$ cat src/rtl/ifu_pkg.sv
// Shared definitions for the instruction-fetch front end: width defaults,
// the buffered {pc, inst} entry type and counter-width helper.
package ifu_pkg;

  localparam int unsigned IFU_XLEN    = 32;
  localparam int unsigned IFU_PC_STEP = 4;
  localparam logic [IFU_XLEN-1:0] IFU_RESET_PC = '0;

  typedef struct packed {
    logic [IFU_XLEN-1:0] pc;
    logic [IFU_XLEN-1:0] inst;
  } ifu_entry_t;

  // Width of a counter that must hold 0..depth inclusive.
  function automatic int unsigned cnt_width(input int unsigned depth);
    return $clog2(depth + 1);
  endfunction

endpackage

$ cat src/rtl/ifu_fifo.sv
// Synchronous first-word-fall-through queue. The head is held in its own register so an
// empty queue keeps presenting the last head value.
module ifu_fifo
  import ifu_pkg::*;
#(
  parameter int unsigned DEPTH = 4,
  parameter int unsigned WIDTH = 64,
  localparam int unsigned LW = cnt_width(DEPTH)
) (
  input  logic             clk,
  input  logic             rst,
  input  logic             push_i,
  input  logic             pop_i,
  input  logic             flush_i,
  input  logic [WIDTH-1:0] wdata_i,
  output logic [WIDTH-1:0] rdata_o,
  output logic             valid_o,
  output logic [LW-1:0]    level_o
);

  localparam int unsigned PW = $clog2(DEPTH);

  logic [WIDTH-1:0] mem_q [DEPTH];
  logic [PW-1:0]    wptr_q, wptr_d;
  logic [PW-1:0]    rptr_q, rptr_d;
  logic [PW-1:0]    rptr_inc;
  logic [LW-1:0]    count_q, count_d;
  logic [WIDTH-1:0] head_q, head_d;
  logic             do_push, do_pop;

  assign rptr_inc = rptr_q + PW'(1);
  assign do_push  = push_i && !flush_i && (count_q != LW'(DEPTH));
  assign do_pop   = pop_i && !flush_i && (count_q != '0);

  always_comb begin
    wptr_d  = wptr_q;
    rptr_d  = rptr_q;
    count_d = count_q;
    head_d  = head_q;
    if (flush_i) begin
      wptr_d  = '0;
      rptr_d  = '0;
      count_d = '0;
    end else begin
      if (do_push) wptr_d = wptr_q + PW'(1);
      if (do_pop)  rptr_d = rptr_inc;
      count_d = count_q + LW'(do_push) - LW'(do_pop);
      // Next head: the incoming word when it lands at the front, else the slot behind the head.
      if ((count_q == '0) || (do_pop && (count_q == LW'(1)))) begin
        if (do_push) head_d = wdata_i;
      end else if (do_pop) begin
        head_d = mem_q[rptr_inc];
      end
    end
  end

  always_ff @(posedge clk) begin
    if (rst) begin
      wptr_q  <= '0;
      rptr_q  <= '0;
      count_q <= '0;
      head_q  <= '0;
    end else begin
      wptr_q  <= wptr_d;
      rptr_q  <= rptr_d;
      count_q <= count_d;
      head_q  <= head_d;
    end
  end

  always_ff @(posedge clk) begin
    if (do_push) mem_q[wptr_q] <= wdata_i;
  end

  assign rdata_o = head_q;
  assign valid_o = (count_q != '0);
  assign level_o = count_q;

endmodule

$ cat src/rtl/ifu_prefetch.sv
// Instruction-fetch front end: issues credit-limited requests on the external instruction port,
// buffers in-order responses with their PCs and redirects on a branch.
module ifu_prefetch
  import ifu_pkg::*;
#(
  parameter int unsigned      XLEN     = IFU_XLEN,
  parameter int unsigned      DEPTH    = 4,
  parameter logic [XLEN-1:0]  RESET_PC = XLEN'(IFU_RESET_PC),
  parameter int unsigned      PC_STEP  = IFU_PC_STEP,
  localparam int unsigned     LW       = cnt_width(DEPTH)
) (
  input  logic            clk,
  input  logic            rst,
  input  logic            stall,
  input  logic            br_en,
  input  logic [XLEN-1:0] br_addr,
  output logic            exIns_ren,
  output logic [XLEN-1:0] exIns_addr,
  input  logic            exIns_valid,
  input  logic [XLEN-1:0] exIns_in,
  output logic            ins_valid,
  output logic [XLEN-1:0] ins_out,
  output logic [XLEN-1:0] pc,
  output logic [LW-1:0]   level
);

  localparam logic [XLEN-1:0] PcInc  = XLEN'(PC_STEP);
  localparam logic [LW:0]     DepthW = (LW + 1)'(DEPTH);

  logic [XLEN-1:0] fetch_pc_q, fetch_pc_d;
  logic [XLEN-1:0] resp_pc_q, resp_pc_d;
  logic [LW-1:0]   outst_q, outst_d;
  logic [LW-1:0]   drop_q, drop_d;

  logic            issue, resp, push, pop;
  logic [LW:0]     credit_used;
  logic [XLEN-1:0] target;

  // Queued words plus requests in flight never exceed DEPTH, so a response always has a slot.
  assign credit_used = {1'b0, level} + {1'b0, outst_q};
  assign issue       = !rst && !br_en && (credit_used < DepthW);
  assign resp        = exIns_valid && (outst_q != '0);
  assign push        = resp && (drop_q == '0) && !br_en;
  assign pop         = ins_valid && !stall;
  assign target      = {br_addr[XLEN-1:2], 2'b00};

  assign exIns_ren  = issue;
  assign exIns_addr = fetch_pc_q;

  always_comb begin
    fetch_pc_d = fetch_pc_q;
    resp_pc_d  = resp_pc_q;
    outst_d    = outst_q;
    drop_d     = drop_q;
    if (br_en) begin
      // Everything still in flight (minus this cycle's response) belongs to the old stream.
      fetch_pc_d = target;
      resp_pc_d  = target;
      drop_d     = outst_q - LW'(resp);
      outst_d    = outst_q - LW'(resp);
    end else begin
      if (issue) fetch_pc_d = fetch_pc_q + PcInc;
      if (push)  resp_pc_d  = resp_pc_q + PcInc;
      outst_d = outst_q + LW'(issue) - LW'(resp);
      if (resp && (drop_q != '0)) drop_d = drop_q - LW'(1);
    end
  end

  always_ff @(posedge clk) begin
    if (rst) begin
      fetch_pc_q <= RESET_PC;
      resp_pc_q  <= RESET_PC;
      outst_q    <= '0;
      drop_q     <= '0;
    end else begin
      fetch_pc_q <= fetch_pc_d;
      resp_pc_q  <= resp_pc_d;
      outst_q    <= outst_d;
      drop_q     <= drop_d;
    end
  end

  ifu_fifo #(
    .DEPTH (DEPTH),
    .WIDTH (2 * XLEN)
  ) u_fifo (
    .clk     (clk),
    .rst     (rst),
    .push_i  (push),
    .pop_i   (pop),
    .flush_i (br_en),
    .wdata_i ({resp_pc_q, exIns_in}),
    .rdata_o ({pc, ins_out}),
    .valid_o (ins_valid),
    .level_o (level)
  );

  // A response with nothing in flight is a memory-side protocol violation.
  assert property (@(posedge clk) disable iff (rst) exIns_valid |-> (outst_q != '0));

endmodule

$ cat config.mk
export PLATFORM = ihp-sg13g2
export DESIGN_NAME = ifu_prefetch
export DESIGN_NICKNAME = d
export VERILOG_FILES = /design/src/rtl/ifu_pkg.sv /design/src/rtl/ifu_fifo.sv /design/src/rtl/ifu_prefetch.sv
export SDC_FILE = /design/constraint.sdc
export NUM_CORES = 1
export LEC_CHECK = 0
export BUFFER_PORTS_ARGS = -buffer_cell sg13g2_buf_2
export CAP_MARGIN = 15
export CORE_MARGIN = 24
export CORE_UTILIZATION = 64
export DETAILED_ROUTE_END_ITERATION = 7
export PLACE_DENSITY = 0.88
export RECOVER_POWER = 50
export SLEW_MARGIN = 20
export SYNTH_ARGS = -nofsm -noshare
export SYNTH_HDL_FRONTEND = slang
export SYNTH_SLANG_ARGS = --single-unit
$ cat constraint.sdc
create_clock -name clk -period 4.35 [get_ports clk]
set_input_delay 0 -clock clk [delete_from_list [all_inputs] [get_ports clk]]
set_output_delay 0 -clock clk [all_outputs]
set_load 0.01 [all_outputs]
== Yosys cells after proc, flatten, opt, wreduce, memory -nomap -nowiden ==
Memory sizes are Yosys's and may differ from the RTL's.
Index checks and enable logic that the tools add are counted.
Word-level totals
  flip-flop bits (word level): 141
  bits in writable memories: 256
  bits of input ports: 69
  output and inout port bits: 101
  logic and storage cells: 66
  memories: 1
Operators by class
  $add $sub $neg: 11
  $lt $le $gt $ge: 1
  eq/ne operators: 3
  multiplexer cells: 12
  bitwise logic cells: 1
  reduce and logical (&&, ||, !) cells: 27
Memories
  u_fifo.mem_q: depth 4, width 64, rd ports 1, clocked after Yosys merged registers in 0, wr ports 1, RTL line ifu_fifo.sv:23  | logic [WIDTH-1:0] mem_q [DEPTH];
Operators with widths (number)
  64-bit two-way mux: 3
  32-bit two-way mux: 4
  32-bit by 3-bit adder with 32-bit output, second input constant: 2
  1-bit logical AND: 12
  3-bit two-way mux: 3
  3-bit nonzero test: 3
  3-bit by 1-bit subtractor with 3-bit output: 3
  2-bit nonzero test: 4
  3-bit by 1-bit adder with 3-bit output: 2
  3-bit zero test: 2
  2-bit by 1-bit adder with 2-bit output, second input constant: 2
  3-bit by 3-bit adder with 4-bit output: 1
  4-bit by 3-bit less-than comparator with 1-bit output, second input constant: 1
  3-bit by 1-bit equality test with 1-bit output, second input constant: 1
  1-bit zero test: 3
  3-bit != test, second input constant: 1
  3-bit AND reduction: 1
  3-bit by 1-bit subtractor with 3-bit output, second input constant: 1
  1-bit two-way mux: 2
  2-bit by 1-bit != test with 1-bit output, second input constant: 1
  2-bit OR reduction: 1
  1-bit logical OR: 1
  1-bit NOT: 1

== Logic depth before layout (Yosys ltp) ==
Gate-level depths: netlist (run 1).
  depth after elaboration: 8
  mapped depth: 11
  mapped depth without buffers: 5

== Cells and area by module ==
From an unflattened synthesis (run 1), not the netlist that was laid out.
Unflattened totals
  cells, all modules: 1628
  area, all modules: 36312.5 µm²
By module, submodules not included
  ifu_fifo: times used 1, cells an instance 1094, area an instance 28426.2 µm², sequential area each 16019.3 µm²
  ifu_prefetch: times used 1, cells an instance 534, area an instance 7886.3 µm², sequential area each 3233.3 µm²

== Worst setup path before layout (run 1) ==
Ideal clock, no wire load.
  kind: reg-to-reg
  start: reg outst_q[1]
  end: mem u_fifo.mem_q[0][58]
  setup time: 122 ps
  arrival time: 1259 ps
  required time: 4228 ps
  path slack: 2969 ps
  cell stages (with the launch flop): 12
  buffers on the path: 6
  period minus slack after synthesis: 1381 ps
  path through: dfrbpq_1 -> buf_8 -> or3_2 -> buf_8 -> nand3_1 -> buf_4 -> or3_1 -> buf_2 -> nor3_2 -> buf_4 -> buf_8 -> mux2_1
Between the ends
  cells in the longest elaborated chain, start to end: 8
RTL lines
  from (decl): RTL line ifu_prefetch.sv:32  | logic [LW-1:0] outst_q, outst_d;
  from (signal assigned): RTL line ifu_prefetch.sv:78  | outst_q <= outst_d;
  3-bit nonzero test: RTL line ifu_prefetch.sv:42  | assign resp = exIns_valid && (outst_q != '0);
  1-bit logical AND: RTL line ifu_prefetch.sv:42
  1-bit logical AND (2 in series): RTL line ifu_prefetch.sv:43  | assign push = resp && (drop_q == '0) && !br_en;
  1-bit logical AND (2 in series): RTL line ifu_fifo.sv:32  | assign do_push = push_i && !flush_i && (count_q != LW'(DEPTH));
  1-bit two-way mux: RTL line ifu_fifo.sv:72  | if (do_push) mem_q[wptr_q] <= wdata_i;
  1-bit two-way mux (not written as such): RTL line ifu_fifo.sv:72
  to (decl): RTL line ifu_fifo.sv:23
Every way passes these cells.

== Worst setup path after layout (run 1) ==
  start: reg outst_q[2]
  end: mem u_fifo.mem_q[2][51]
The elaborated chain is that of the path after synthesis.

==> impl_metrics.ini, run 1 <==
[run_status]
status = finished clean

[clocking]
cts_inserted_buffers = 57
clockBufferDepth = 3
tritoncts = built
clk_latency_ns = 0.33
clock-sinks = 383
cts-root-buf = buf_8
cts_resized = 0
path_clk_slew_ns = 0.03
ctsHtreeMaxLevel = 3

[timing]
slew_violations = 0
worstMarginPinSlew_ns = 0.513
period_needed_ns = 2.63
setup_ws_ns = 1.72
finalCritPeriodShare_pct = 60.4
relSlewSlack_pct = 79.5
finalSetupViolCount = 0
drv_fanout = 0
rsz0062_at_grt = false
finalHoldViolCount = 0
tns_ns = 0
finClkSkew_ns = 0.0109
clock.fmax_mhz = 380

[cells_and_area]
drive_above_1_share_pct = 5.85
area_growth_pct = 18.6
fin_cells = 2136
antennaDiodeCount = 0
stdcell_area_mm2 = 0.0406
fillers = 1990
nNetsFinal = 2206

[route]
drc = 0
wire_per_inst_um = 30.0
ant_nets = 0
firstDrtPassIters = 5
metal4_length_um = 2600
wl_metal3_um = 26400
wirelength_um = 64100
drt_iter0_drc = 817
vias = 12875
viasPerCell = 6.03
wl_metal2_um = 35100

[worst_setup_path]
cp-endpoint = u_fifo.mem_q[2][51]
timing.rr.end = u_fifo.mem_q[2][51]
start_kind = flop
rr_startpoint = outst_q[2]
crit_required_ns = 4.56
crit_start = outst_q[2]
reg2reg_slack_ns = 1.72
worstPathArrival_ns = 2.83
rr_worst_depth = 8
crit_path_end_kind = flop
critPathKind = flop to flop
cp_max_fo = 8

[global_route]
grt_pass1_vias = 13583
grt.overflow.total = 0
grt_max_degree = 9
grt_pass1_wl_um = 98500
antenna_found_initial = 1
grt_usage_pct = 10.6

[synth]
synth_seq_cells = 383
synthCells = 1523
synth_cell_types = 36
syn_area_per_cell_um2 = 22.5
ys_warn_count = 1
yosysSeqAreaShare_pct = 54.8
syn-cell-area_mm2 = 0.0343

[die]
die_h_um = 279
dieArea_mm2 = 0.0780
start_util_pct = 65.3
ios = 170
core_mm2 = 0.0525
rows = 60
tap_cells = 0
die_width_um = 279

[place]
gp_congestion = 0.509
dp_cells = 2013
place_area_mm2 = 0.0374
pre_cts_ws_ns = 1.90
post-dp-hpwl_um = 47300
io_buffers = 163

[power]
totalPowerFinal_mw = 8.46
vdd_ir_drop_max_mv = 4.37
power.density_mw_per_mm2 = 208
cellLeakagePower_nw = 1020

[min_path]
min_path_type = primary input to flop

[run]
max_cap_violations = 0
==> critical path, stage by stage (launching register included) <==
cell	delay [ns]
dfrbpq_1	0.25
or3_2	0.15
nand3_1	0.25
nor3_1	0.34
nand3_1	0.52
buf_1	0.30
buf_1	0.26
buf_1	0.26
mux2_1	0.18
==> flip-flops by register name, indices dropped and copies added, names as in the netlist <==
name / flops
u_fifo.mem_q: 248
u_fifo.rdata_o: 62
outst_q: 3
exIns_addr: 30
u_fifo.wptr_q: 2
u_fifo.rptr_q: 2
resp_pc_q: 30
u_fifo.level_o: 3
drop_q: 3
==> cells by family after synthesis <==
group                  count (synthesis)  synth area share, %
AO/OA/AOI/OAI                        119                 3.25
XOR/XNOR                              59                 2.50
buffers and inverters                226                 6.87
flip-flops                           383                 54.8
multiplexers                         375                 23.5
other                                  2               0.0424
AND/OR/NAND/NOR                      359                 9.10
==> cell usage in the layout, fill, tap and decap left out, types with 2 or more instances in the layout <==
cell type | synthesis | final
or4_1 | 3 | 3
buf_16 | 6 | 48
dfrbpq_1 | 383 | 383
buf_1 | 106 | 238
mux2_1 | 313 | 313
a21oi_1 | 65 | 65
a21o_1 | 5 | 5
and2_1 | 7 | 7
nand2b_1 | 9 | 9
buf_8 | 24 | 9
nand3_1 | 18 | 18
nand3b_1 | 2 | 2
nor2_1 | 146 | 146
dlygate4sd3_1 | 0 | 65
and4_1 | 4 | 4
and3_1 | 6 | 6
xor2_1 | 3 | 3
mux4_1 | 62 | 62
tiehi | 1 | 383
inv_1 | 27 | 28
nor3_1 | 89 | 91
a221oi_1 | 2 | 2
or3_1 | 2 | 2
tielo | 1 | 4
o21ai_1 | 44 | 44
nor4_1 | 29 | 29
nand4_1 | 11 | 11
buf_2 | 58 | 66
a22oi_1 | 3 | 3
nor2b_1 | 4 | 4
xnor2_1 | 56 | 56
nand2_1 | 24 | 24
==> area by class of cell <==
type	instances	area [µm²]	area share, %
Inverter	27	147	0.362
Timing Repair Buffer	369	3390	8.34
Tie cell	387	2810	6.92
Multi-Input combinational cell	912	13100	32.3
Sequential cell	383	18800	46.2
Clock inverter	1	5.44	0.0134
Clock buffer	57	2390	5.88
==> routing by layer <==
layer / vias up / GRT usage [%] / part of all wire, %
Metal5: - / 0 / 0.0094
Metal4: 3 / 0.514 / 4.1
Metal3: 383 / 15.7 / 41
Metal2: 5968 / 27.5 / 55
Metal1: 6521 / - / -
==> metrics by stage <==
| stage | hold slack, ns | util, % |
|---|---|---|
| 6_report | 0.0528 | 77.4 |
| 3_3_place_gp | 0.173 | 71.2 |
| 4_1_cts | 0.0183 | 77.8 |
| 3_5_place_dp | 0.180 | 71.2 |
| 2_1_floorplan | 0.132 | - |
| 5_1_grt | 0.00969 | 77.4 |
==> timing repair <==
item / in CTS / in global routing
hold endpoints to repair: 208 / 0
setup buffers: 0 / 0
hold buffers: 65 / 0
==> worst min-delay path by stage <==
| stage | start | to | slack, ns | cells after the start |
|---|---|---|---|---|
| final | stall | u_fifo.level_o[2] | 0.05 | 5 |
| after CTS | stall | u_fifo.level_o[2] | 0.02 | 5 |
| after global placement | rst | outst_q[0] | 0.17 | 2 |
| after floorplan | br_addr[26] | resp_pc_q[26] | 0.13 | 2 |
| after global routing | stall | u_fifo.level_o[2] | 0.01 | 5 |
| after detailed placement | rst | outst_q[0] | 0.18 | 2 |
==> cell usage after synthesis (all sizes together) <==
library cell  count  share of area [%]
nand4            11               0.35
buf             199                6.4
nor3             91                2.5
a221oi            2              0.085
or3               3               0.12
tielo             1              0.021
or2               1              0.026
mux2            313                 17
o21ai            44                1.2
nor2            146                3.1
xnor2            56                2.4
or4               3               0.13
nor2b             5               0.14
and2              7               0.19
nand2            24               0.51
xor2              3               0.13
nand3            18               0.48
a21o              5               0.19
tiehi             1              0.021
and3              6               0.22
and4              4               0.17
a21oi            65                1.7
inv              27               0.43
nand2b            9               0.24
nand3b            2              0.074
nor4             29               0.92
a22oi             3              0.095
dfrbpq          383                 55
mux4             62                6.9
==> power by group <==
group          internal, mW  total (mW)  switching [mW]
clock                  1.75        2.74           0.988
combinational         0.236       0.460           0.224
sequential             5.14        5.26           0.125
total                  7.12        8.46            1.34
Power figures use the tool's default switching activity.
==> run 2: changes to the inputs <==
--- a/config.mk
+++ b/config.mk
@@ -5,12 +5,13 @@
 export SDC_FILE = /design/constraint.sdc
 export NUM_CORES = 1
 export LEC_CHECK = 0
+export ABC_AREA = 1
 export BUFFER_PORTS_ARGS = -buffer_cell sg13g2_buf_2
 export CAP_MARGIN = 15
 export CORE_MARGIN = 24
-export CORE_UTILIZATION = 64
+export CORE_UTILIZATION = 53
 export DETAILED_ROUTE_END_ITERATION = 7
-export PLACE_DENSITY = 0.88
+export PLACE_DENSITY = 0.78
 export RECOVER_POWER = 50
 export SLEW_MARGIN = 20
 export SYNTH_ARGS = -nofsm -noshare
==> constraint.sdc (replaced) <==
create_clock -name clk -period 2.15 [get_ports clk]
set_input_delay 0 -clock clk [delete_from_list [all_inputs] [get_ports clk]]
set_output_delay 0 -clock clk [all_outputs]
set_load 0.01 [all_outputs]
==> run 2 against run 1 <==
Final area is 4.2% higher. Critical path type unchanged. The flow now finishes with violations (setup timing). Power is 110% higher. Non-clock buffer count grew 223. Critical endpoint is now exIns_addr[27].
==> impl_metrics.ini, run 2 <==
[die]
die_width_um = 299
core_mm2 = 0.0617
ios = 170
tap_cells = 0
dieArea_mm2 = 0.0895
rows = 65
die_h_um = 299
start_util_pct = 54.2

[global_route]
grt_usage_pct = 10.2
antenna_found_initial = 0
grt_pass1_vias = 17240
grt.overflow.total = 0
grt_max_degree = 9
grt_pass1_wl_um = 112000

[run]
max_cap_violations = 0

[route]
wirelength_um = 71100
vias = 17080
ant_nets = 0
maxUsedRoutingLayer = Metal5
firstDrtPassIters = 5
wire_per_inst_um = 23.8
drc = 0
metal4_length_um = 3050
viasPerCell = 5.72
drt_iter0_drc = 922
wl_metal2_um = 36000
wl_metal3_um = 32000

[place]
pre_cts_ws_ns = -0.136
post-dp-hpwl_um = 53900
io_buffers = 163
dp_cells = 2790
place_area_mm2 = 0.0385
gp_congestion = 0.534

[power]
p_sw_share_pct = 17.3
clockPowerShare_pct = 31.2
seq_power_share_pct = 61.5
totalPowerFinal_mw = 17.7
p_switching_mw = 3.06
p_int_mw = 14.6
vdd_ir_drop_max_mv = 10.9
power.density_mw_per_mm2 = 418
comb_power_share_pct = 7.3
cellLeakagePower_nw = 1460

[min_path]
holdPathEnd = resp_pc_q[9]
min_from = br_en
worstHoldPathCells = 4
min_path_type = primary input to flop

[clocking]
clock-sinks = 383
tritoncts = built
cts-root-buf = buf_8
clk_latency_ns = 0.33
path_clk_slew_ns = 0.03
clockBufferDepth = 3
ctsHtreeMaxLevel = 3
cts_inserted_buffers = 57

[synth]
synth_ff_type = dfrbpq_1
synthCells = 2139
synth_area_leaders = dfrbpq_1 (56%), o21ai_1 (11%), nand2_1 (11%)
syn_area_per_cell_um2 = 15.6
yosysTopAreaCell = dfrbpq_1
synth_cell_types = 31
synth_seq_cells = 383
synth_top_cells_by_count = nand2_1 (502), o21ai_1 (409), dfrbpq_1 (383), buf_1 (176), inv_1 (116)
syn-cell-area_mm2 = 0.0335
yosysTopAreaCellShare_pct = 56.1
yosysMostFrequentCell = nand2_1
yosysSeqAreaShare_pct = 56.1
ys_warn_count = 1

[cells_and_area]
area_growth_pct = 26.6
antennaDiodeCount = 0
nNetsFinal = 3054
largest_register_ffs = 248
largest_register = u_fifo.mem_q
stdcell_area_mm2 = 0.0423
layout_commonest_cell = nand2_1
fin_cells = 2984
final_cell_mix = nand2_1 (498), buf_1 (429), o21ai_1 (409)
multi_input_area_mm2 = 0.0125
layout.area.seq_mm2 = 0.0188
drive_above_1_share_pct = 6.87
fillers = 2911
utilization_pct = 68.6

[timing]
period_needed_ns = 2.48
rsz0062_at_grt = true
clock.fmax_mhz = 404
slew_violations = 0
finClkSkew_ns = 0.0146
tns_ns = -2.23
finalHoldViolCount = 0
finalSetupViolCount = 13
finalCritPeriodShare_pct = 115
worstMarginPinSlew_ns = 0.467
whs_ns = 0.0244
relSlewSlack_pct = 81.4
drv_fanout = 0
setup_ws_ns = -0.326

[worst_setup_path]
cp_max_fo = 3
crit_start = exIns_addr[3]
timing.rr.end = exIns_addr[27]
rr_worst_depth = 22
start_kind = flop
path_cells = nand2_2, nor2b_2, buf_1, nand2_2, nor2b_2, nand3_1, nor2_2, nand2_2, nor2_2, nand3_1, nor3_2, nand4_1, nor3_2, nand3_1, nor3_2, nand3_1, buf_2, buf_8, buf_1, nand2_2, nand3b_1, a21oi_1
crit_path_end_kind = flop
crit_required_ns = 2.35
rr_startpoint = exIns_addr[3]
crit_path_max_incr_delay_ns = 0.19
worstPathArrival_ns = 2.68
critPathKind = flop to flop
reg2reg_slack_ns = -0.33
crit_path_top_delay_cell = dfrbpq_2

[run_status]
status = complete, but fails checks
violations = setup timing
-- run 2: cell types whose count changed in the layout (fill, tap and decap cells not counted), sizes merged, moves of 51 or more --
| cell | delta |
|---|---|
| nand2b | +63 |
| a22oi | +97 |
| mux4 | -62 |
| xnor2 | -51 |
| mux2 | -313 |
| nor3 | -74 |
| nand4 | +58 |
| buf | +224 |
| o21ai | +365 |
| nand2 | +486 |
| inv | +94 |
-- run 2: what timing repair did --
| item | in CTS | in global routing |
|---|---|---|
| gates resized for setup | 3 | 23 |
| hold endpoints to repair | 219 | 0 |
| hold buffers | 64 | 0 |
| setup buffers | 78 | 12 |
| pin swaps | 0 | 10 |
| setup endpoints to repair | 9 | 21 |
-- run 2: layout make-up --
| cell class | instances | area share [%] |
|---|---|---|
| inverter | 121 | 1.59 |
| tie | 387 | 6.63 |
| clock inverter | 1 | 0.0129 |
| multi-input combinational | 1443 | 29.6 |
| sequential | 383 | 44.3 |
| clock buffer | 57 | 5.64 |
| timing repair buffer | 592 | 12.2 |
-- run 2: worst max-delay path: cells and delay by family (launching register included) --
family | cells | cell delay [ns]
flip-flops | 1 | 0.19
AO/OA/AOI/OAI | 1 | 0.07
buffers and inverters | 4 | 0.37
AND/OR/NAND/NOR | 17 | 1.71
-- run 2: worst max path at each step --
| stage | to | slack [ns] | cells after the start |
|---|---|---|---|
| final | exIns_addr[27] | -0.33 | 22 |
| after floorplan | exIns_addr[31] | -0.16 | 25 |
| after CTS | exIns_addr[28] | -0.09 | 20 |
| after detailed placement | exIns_addr[28] | -0.14 | 20 |
| after global routing | exIns_addr[27] | -0.49 | 22 |
| after global placement | exIns_addr[29] | -0.04 | 20 |
-- run 2: per-layer routing --
| metal | vias up | track usage [%] |
|---|---|---|
| Metal1 | 8787 | - |
| Metal2 | 7775 | 24.5 |
| Metal3 | 508 | 16.8 |
| Metal4 | 10 | 0.325 |
| Metal5 | - | 0 |
-- run 2: kinds of logic (layout without fill, tap and decap cells) --
group / count (synthesis) / after routing / synth area share, %
AO/OA/AOI/OAI: 602 / 602 / 17.0
XOR/XNOR: 8 / 8 / 0.347
buffers and inverters: 311 / 771 / 6.50
flip-flops: 383 / 383 / 56.1
other: 2 / 387 / 0.0434
AND/OR/NAND/NOR: 833 / 833 / 20.0
-- run 2: power groups by stage --
stage	Sequential (mW)	Combinational (mW)	Clock, mW
after floorplan	10.9	0.785	0
after global placement	10.9	1.16	0
after detailed placement	10.9	1.21	0
after CTS	10.9	1.30	5.56
after global routing	10.9	1.47	5.80
final	10.9	1.29	5.53
==> run 3: changes to the inputs <==
--- a/config.mk
+++ b/config.mk
@@ -9,9 +9,8 @@
 export BUFFER_PORTS_ARGS = -buffer_cell sg13g2_buf_2
 export CAP_MARGIN = 15
 export CORE_MARGIN = 24
-export CORE_UTILIZATION = 53
+export CORE_UTILIZATION = 40
 export DETAILED_ROUTE_END_ITERATION = 7
-export PLACE_DENSITY = 0.78
 export RECOVER_POWER = 50
 export SLEW_MARGIN = 20
 export SYNTH_ARGS = -nofsm -noshare
==> run 3 against run 2 <==
The flow still finishes with violations (setup timing). Largest cell class unchanged. Hold slack better by 0.032 ns. Combinational power about the same. Utilization down 17 points. Count of clock-buffer cells in the layout unchanged. Critical path depth down 1. Sequential cell count unchanged. First-iteration DRC count down 22%. Clock power up 7.2%. Sequential share of layout area up 0.23 points. Cell count down 1.5%. Maximum frequency up 12%. Critical path type unchanged.
==> impl_metrics.ini, run 3 (same netlist as run 2, synthesis figures left out) <==
[timing]
rsz0062_at_grt = true
period_needed_ns = 2.21
clock.fmax_mhz = 453
finalCritPeriodShare_pct = 103
worstMarginPinSlew_ns = 0.449
relSlewSlack_pct = 82.1
slew_violations = 0
finalSetupViolCount = 6
drv_fanout = 0
finalHoldViolCount = 0
setup_ws_ns = -0.0583
finClkSkew_ns = 0.00862

[die]
core_mm2 = 0.0819
rows = 75
die_width_um = 337
tap_cells = 0
dieArea_mm2 = 0.114
die_h_um = 337
start_util_pct = 40.8
ios = 170

[cells_and_area]
fillers = 4733
nNetsFinal = 3009
area_growth_pct = 25.9
largest_register_ffs = 248
largest_register = u_fifo.mem_q
layout_commonest_cell = nand2_1
antennaDiodeCount = 0
final_cell_mix = nand2_1 (499), o21ai_1 (409), buf_1 (384)
fin_cells = 2939
drive_above_1_share_pct = 7.08

[place]
dp_cells = 2791
gp_congestion = 0.522
pre_cts_ws_ns = -0.0723
io_buffers = 163
post-dp-hpwl_um = 55000

[route]
drt_iter0_drc = 715
ant_nets = 0
firstDrtPassIters = 5
drc = 0
viasPerCell = 5.53
wirelength_um = 70300
vias = 16254
wire_per_inst_um = 23.9

[clocking]
clock-sinks = 383
cts_inserted_buffers = 57
tritoncts = built
clockBufferDepth = 3
clk_latency_ns = 0.28
ctsHtreeMaxLevel = 3
cts-root-buf = buf_16
path_clk_slew_ns = 0.02

[global_route]
antenna_found_initial = 0
grt_usage_pct = 7.98
grt.overflow.total = 0
grt_pass1_vias = 16706
grt_max_degree = 9
grt_pass1_wl_um = 109000

[power]
vdd_ir_drop_max_mv = 11.5
power.density_mw_per_mm2 = 429
cellLeakagePower_nw = 2690
totalPowerFinal_mw = 18.1

[worst_setup_path]
cp_max_fo = 3
critPathKind = flop to flop
start_kind = flop
worstPathArrival_ns = 2.36
crit_required_ns = 2.30
crit_path_end_kind = flop

[run_status]
status = complete, but fails checks
violations = setup timing

[run]
max_cap_violations = 0

[min_path]
min_path_type = primary input to flop
[run 3: cell types whose count changed in the layout (fill, tap and decap cells not counted), sizes merged]
cell / delta
dlygate4sd3: -2
buf: -43
[run 3: stage by stage]
step	cell area, µm²	util, %	setup TNS (ns)	hold WS, ns
after floorplan	36200	-	-0.561	0.114
final	42100	51.4	-0.149	0.0560
after CTS	42300	51.6	-0.387	0.00410
after global routing	42100	51.4	-3.18	0.0357
after detailed placement	38400	46.9	-0.262	0.234
after global placement	38400	46.9	-0.0732	0.240
[run 3: cell type report]
cell class              instances  area (µm²)  area share (%)
multi-input cells            1443       12500            29.7
repair buffers                547        4740            11.3
clock inverters                 1        5.44          0.0129
tie cells                     387        2810            6.67
flip-flops and latches        383       18800            44.6
clock buffers                  57        2590            6.14
inverters                     121         679            1.61
[run 3: report_power, final]
part	switching [mW]	internal, mW	total, mW
registers	0.252	10.6	10.9
clock network	2.07	3.86	5.93
logic	0.773	0.493	1.27
total	3.10	15.0	18.1
[run 3: repair_timing]
| action | 4_1_cts | 5_1_grt |
|---|---|---|
| hold endpoints to repair | 196 | 0 |
| gates resized for setup | 5 | 17 |
| hold buffers | 62 | 0 |
| endpoints found under the setup margin | 8 | 26 |
| setup buffers | 30 | 9 |
| pin swaps | 2 | 9 |
[run 3: metal layers]
layer / global-route usage (%) / vias up / wire [µm]
Metal1: - / 8688 / -
Metal2: 18.4 / 7220 / 35800
Metal3: 13.9 / 342 / 32900
Metal4: 0.0974 / 4 / 1580
Metal5: 0 / - / 31
[run 3: path summary, 6_finish.rpt]
check	startpoint	to	slack (ns)	cells after the start
max	exIns_addr[3]	exIns_addr[31]	-0.06	21
min	br_en	drop_q[0]	0.06	4
max reg2reg	exIns_addr[3]	exIns_addr[31]	-0.06	21
min reg2reg	u_fifo.mem_q[0][39]	u_fifo.mem_q[0][39]	0.29	2
[run 3: worst max-delay path: stages (launching register included)]
cell and delay [ns]:
dfrbpq_2 0.18, nand2_2 0.06, nor2b_2 0.06, nand2_2 0.06, nor2b_2 0.06, nand3_1 0.11
nor2_2 0.09, nand2_2 0.06, nor2_2 0.07, nand3_1 0.11, nor3_2 0.10, nand4_1 0.16
nor3_2 0.11, nand3_1 0.12, nor3_2 0.11, nand3_1 0.10, buf_1 0.10, nor3_2 0.13
nand2_2 0.09, nand2b_2 0.03, nand3_1 0.08, a21oi_2 0.07
